**config.mk**
```make
export PLATFORM = asap7
export DESIGN_NAME = wr_resp_dir_buffer
export DESIGN_NICKNAME = d
export VERILOG_FILES = /design/src/rtl/wr_resp_dir_buffer.sv
export SDC_FILE = /design/constraint.sdc
export NUM_CORES = 1
export LEC_CHECK = 0
export BUFFER_PORTS_ARGS = -buffer_cell BUFx2_ASAP7_75t_R
export CORE_ASPECT_RATIO = 1.4
export CORE_MARGIN = 1
export CORE_UTILIZATION = 40
export CORNER = TC
export CTS_CLUSTER_SIZE = 30
export DETAILED_ROUTE_END_ITERATION = 12
export GPL_ROUTABILITY_DRIVEN = 1
export REMOVE_ABC_BUFFERS = 1
export SLEW_MARGIN = 20
export SYNTH_ARGS = -nofsm -noshare
export SYNTH_HDL_FRONTEND = slang
export SYNTH_SLANG_ARGS = --single-unit
```
**constraint.sdc**
```tcl
# times in ps, capacitances in fF
create_clock -name clk -period 296 [get_ports clk]
set_input_delay 29.6 -clock clk [delete_from_list [all_inputs] [get_ports clk]]
set_output_delay 29.6 -clock clk [all_outputs]
set_load 1 [all_outputs]
```
**src/rtl/wr_resp_dir_buffer.sv**
```systemverilog
// Write-response direction buffer.
// One independent FIFO per response direction. Pushes arrive from the direction
// decoder (multi-hot legal); each FIFO drains toward the master with a valid/ready
// handshake. Outputs come only from registered state; there is no push-to-output bypass.
//
// Ports:
//   clk            - sole clock, rising edge
//   rst            - asynchronous active-high reset
//   v_in_vld       - per-direction push strobe
//   v_in_pld       - per-direction push payload (txnid, sideband)
//   v_out_vld      - per-direction head valid (count != 0)
//   v_out_pld      - per-direction head payload, zero when not valid
//   v_out_rdy      - per-direction master ready
//   v_almost_full  - per-direction count >= DEPTH-1
//   v_count        - per-direction occupancy
//   v_err_overflow - per-direction sticky overflow (push dropped while full)

package wr_resp_pkg;
   typedef struct packed {
      logic [7:0] txnid;
      logic [3:0] sideband;
   } wr_resp_pld_t;
endpackage

module wr_resp_dir_buffer
   import wr_resp_pkg::*;
#(
   parameter int unsigned WIDTH = 4,
   parameter int unsigned DEPTH = 4,
   localparam int unsigned CW   = $clog2(DEPTH + 1)
) (
   input  logic                          clk,
   input  logic                          rst,
   input  logic         [WIDTH-1:0]      v_in_vld,
   input  wr_resp_pld_t [WIDTH-1:0]      v_in_pld,
   output logic         [WIDTH-1:0]      v_out_vld,
   output wr_resp_pld_t [WIDTH-1:0]      v_out_pld,
   input  logic         [WIDTH-1:0]      v_out_rdy,
   output logic         [WIDTH-1:0]      v_almost_full,
   output logic         [WIDTH-1:0][CW-1:0] v_count,
   output logic         [WIDTH-1:0]      v_err_overflow
);

   localparam int unsigned AW = $clog2(DEPTH);

   for (genvar i = 0; i < WIDTH; i++) begin : gen_dir
      logic [AW-1:0] wptr_q, wptr_d;
      logic [AW-1:0] rptr_q, rptr_d;
      logic [CW-1:0] count_q, count_d;
      logic          err_q, err_d;
      wr_resp_pld_t  mem_q [DEPTH];

      logic pop, full, push_acc, ovf;

      assign pop      = (count_q != '0) && v_out_rdy[i];
      assign full     = (count_q == CW'(DEPTH));
      // A full FIFO still accepts a push when the head leaves on the same edge.
      assign push_acc = v_in_vld[i] && (!full || pop);
      assign ovf      = v_in_vld[i] && full && !pop;

      always_comb begin
         wptr_d  = wptr_q;
         rptr_d  = rptr_q;
         count_d = count_q;
         err_d   = err_q | ovf;
         // DEPTH is a power of two, so pointer wrap is the natural AW-bit overflow.
         if (push_acc) wptr_d = wptr_q + AW'(1);
         if (pop)      rptr_d = rptr_q + AW'(1);
         unique case ({push_acc, pop})
            2'b10:   count_d = count_q + CW'(1);
            2'b01:   count_d = count_q - CW'(1);
            default: count_d = count_q;
         endcase
      end

      always_ff @(posedge clk or posedge rst) begin
         if (rst) begin
            wptr_q  <= '0;
            rptr_q  <= '0;
            count_q <= '0;
            err_q   <= 1'b0;
         end else begin
            wptr_q  <= wptr_d;
            rptr_q  <= rptr_d;
            count_q <= count_d;
            err_q   <= err_d;
         end
      end

      // Storage is not reset; stale contents are hidden by the zero-gated output.
      always_ff @(posedge clk) begin
         if (push_acc) mem_q[wptr_q] <= v_in_pld[i];
      end

      assign v_out_vld[i]      = (count_q != '0);
      assign v_out_pld[i]      = (count_q != '0) ? mem_q[rptr_q] : '0;
      assign v_almost_full[i]  = (count_q >= CW'(DEPTH - 1));
      assign v_count[i]        = count_q;
      assign v_err_overflow[i] = err_q;
   end

endmodule

```
==> key figures <==
Worst setup path
  – Worst endpoint required time: 266 ps
  – CP max FO: 6
  – Critical path arrival: approximately 290 ps
  – Crit. End Element: output port
  – WS Path Type: reg -> out
  – FF-to-FF setup slack: 32 ps
  – Reg2reg path depth: 3
  – Worst flop-to-flop path endpoint: gen_dir[1].mem_q[3][5]
  – Worst r2r src: gen_dir[1].wptr_q[1]
  – Critical Path Start Type: register

Routing
  – DRC errors left: 0
  – Starting DRT DRC Count: 276
  – First drt pass iteration count: 3
  – Routed wire length per instance: 2.04 um
  – Via/cell ratio: 6.81
  – Vias: 11600
  – Drt total wl: approximately 3500 um
  – Detail Route Antenna Nets: 0

Synth
  – Compound-gate portion of the synthesized area: 0.266
  – Synth area leaders: DFFHQNx1, NAND2x1, OA21x2
  – Post-synthesis async set-or-reset flop share: 0.143
  – Dominant cell type by area after synthesis: DFFHQNx1
  – Main combinational cell family by area after synthesis: compound AO/OA/AOI/OAI gates
  – Simple-gate share of the synthesized area: 0.205
  – Xor and xnor fraction of the mapped netlist area: 0.0160
  – Top cell type's share of synthesized area: 0.349
  – Post-synthesis adder-cell area fraction: 0
  – Avg Inst Size Synth: 0.131 um^2
  – Synthesized flop and latch total: 224
  – Cell count after synthesis: between 1000 and 1500
  – Most frequent cell after synthesis: NAND2x1
  – Mapped Area: between 150 and 200 um^2
  – Synth unique cells: 32
  – Top_reg_cell synth: DFFHQNx1
  – Register area share after synthesis: 0.424
  – Post-synth top cells: NAND2x1, DFFHQNx1, OA21x2, INVx1, OA211x2
  – Yosys Warn Count: 1

STA
  – Fmax: 3180 MHz
  – Final Cycle Share: 1.06
  – Final max-slew violation count: 0
  – RSZ-0062 raised after global routing: yes
  – Slew at the pin with the worst max-slew slack: between 100 and 150 ps
  – Final worst slack: -18.8 ps
  – Final setup violation count: 48
  – Slew HR: 0.599
  – Clock Skews: around 7.6 ps
  – Final min period: 315 ps
  – Worst hold slack: 2.92 ps
  – Final hold vios: 0

Clock network
  – Worst-path clk slew: approximately 17 ps
  – CTS HTree Levels: 1
  – Worst-skew pair later-pin latency: slightly above 80 ps
  – Sink Count: 224
  – Max clock buf depth: 3
  – CTS tree: built
  – Clock root cell: BUFx8
  – Inserted Clock Buffers: 14

Outcome
  – Status: complete, but fails checks
  – Failing checks: setup timing

Global route
  – Number of global-route vias before repair: roughly 11000
  – Global-route wire length before repair: 5350 um
  – Gr ovfl total: 0
  – Largest net degree at the start of global routing: 50
  – GRT Overall Usage: 0.0828

Cells and area
  – Layout cell share with drive strength beyond 1: 0.488
  – Nets@finish: 1576
  – Layout area overhead: 20.6%
  – Antenna cell count: 0

Min path
  – Hold Crit Class: in -> reg
  – Worst Hold Depth: 4
  – Min-Delay Endpoint: gen_dir[2].mem_q[1][8]
  – Hold_sp: v_in_pld[32]

Run
  – Max Cap Viol: 0

Placed design
  – Post-DP HPWL: 2030 um
  – Setup WS pre-CTS: 35.4 ps
  – RD Place Congestion: 0.527
  – Port buffer count: 129

Power
  – Maximum VDD drop: ~6400 uV
  – PwrDens: 28700 mW/mm^2
  – Leakage: 162 nW

Floorplan
  – DIE WIDTH: 18.9 um
  – Core footprint: 397 um^2
  – Row cnt: 87
  – Die area: just under 500 um^2
  – IO Pins: 130
  – Starting density of the core: 0.404
  – Vert. Die Dim: between 20 and 30 um
[area by class of cell]
cell class	count	area, um^2
Fill cell	2018	203
Clock inverter	3	0.262
Clock buffer	21	5.18
Tie cell	32	1.40
Tap cell	174	5.07
Inverter	131	5.82
Multi-Input combinational cell	777	78.5
Sequential cell	224	68.1
Timing Repair Buffer	338	29.2
[flip-flops by register name (all words and copies together), names as in the netlist]
name             cells
gen_dir.mem_q      192
gen_dir.err_q        4
gen_dir.rptr_q       8
gen_dir.wptr_q       8
gen_dir.count_q     12
[kinds of logic after synthesis]
family	after synthesis
other	1
flip-flops	224
AO/OA/AOI/OAI	394
buffers and inverters	226
XOR/XNOR	16
AND/OR/NAND/NOR	367
[where the power goes]
part	leakage, nW	switching (W)	internal, W
logic	104	0.00126	0.00166
registers	49.2	0.000288	0.00166
clock network	8.22	0.000321	0.000367
[worst max path at each step]
| stage | end | slack, ps | startpoint | depth (start not counted) |
|---|---|---|---|---|
| 2_1_floorplan | gen_dir[1].rptr_q[1] | -30 | gen_dir[1].rptr_q[0] | 3 |
| 4_1_cts | v_out_pld[13] | -20 | gen_dir[1].rptr_q[0] | 6 |
| 6_report | v_out_pld[25] | -19 | gen_dir[2].rptr_q[0] | 6 |
| 5_1_grt | v_out_pld[19] | -28 | gen_dir[1].rptr_q[0] | 5 |
| 3_3_place_gp | gen_dir[1].mem_q[3][10] | 37 | gen_dir[1].count_q[0] | 5 |
| 3_5_place_dp | gen_dir[1].mem_q[3][5] | 35 | gen_dir[1].count_q[0] | 5 |
[layer usage]
| layer | vias to the layer above | GRT usage | wire (um) |
|---|---|---|---|
| M7 | - | 0 | 0 |
| M6 | 0 | 0 | 0 |
| M5 | 0 | 0.0184 | 81 |
| M4 | 76 | 0.0170 | 240 |
| M3 | 499 | 0.172 | 1730 |
| M2 | 6372 | 0.194 | 1410 |
| M1 | 4632 | - | - |
[placed cells by master (no fill, tap or decap), drive strengths merged]
cell	count
BUF	359
NAND2	255
DFFHQN	192
OA21	180
INV	134
OA211	105
AO21	82
AND3	72
DFFASRHQN	32
TIEHI	32
OR3	13
OAI21	9
XNOR2	9
OR4	8
NOR2	8
XOR2	7
AO211	7
OR2	4
AO32	4
AOI21	4
AND2	4
AOI211	3
NAND3	3
[what timing repair did]
action,CTS,global route
cloned,9,6
endpoints found under the setup margin,52,52
gates resized for setup,68,31
pin swaps,2,10
hold buffers,140,4
setup buffers,8,3
hold endpoints to repair,235,4
[per-stage QoR]
stage | area (um^2) | power, W | TNS [ps] | util | instances
floorplan | 153 | 0.00399 | -1486 | - | 1164
global placement | 172 | 0.00459 | 0 | 0.432 | 1506
detailed placement | 172 | 0.00460 | 0 | 0.432 | 1506
CTS | 191 | 0.00549 | -747 | 0.481 | 1687
global route | 194 | 0.00577 | -1204 | 0.488 | 1700
finish | 194 | 0.00556 | -695 | 0.488 | 1700
[critical path: stages, from the launching register on]
cell and delay (ps):
DFFASRHQNx1 60, BUFx6f 29, BUFx12f 22, NAND2x1 9, OA211x2 35, OA21x2 25, BUFx3 18
Note: power is estimated with default switching activity, not from simulation.
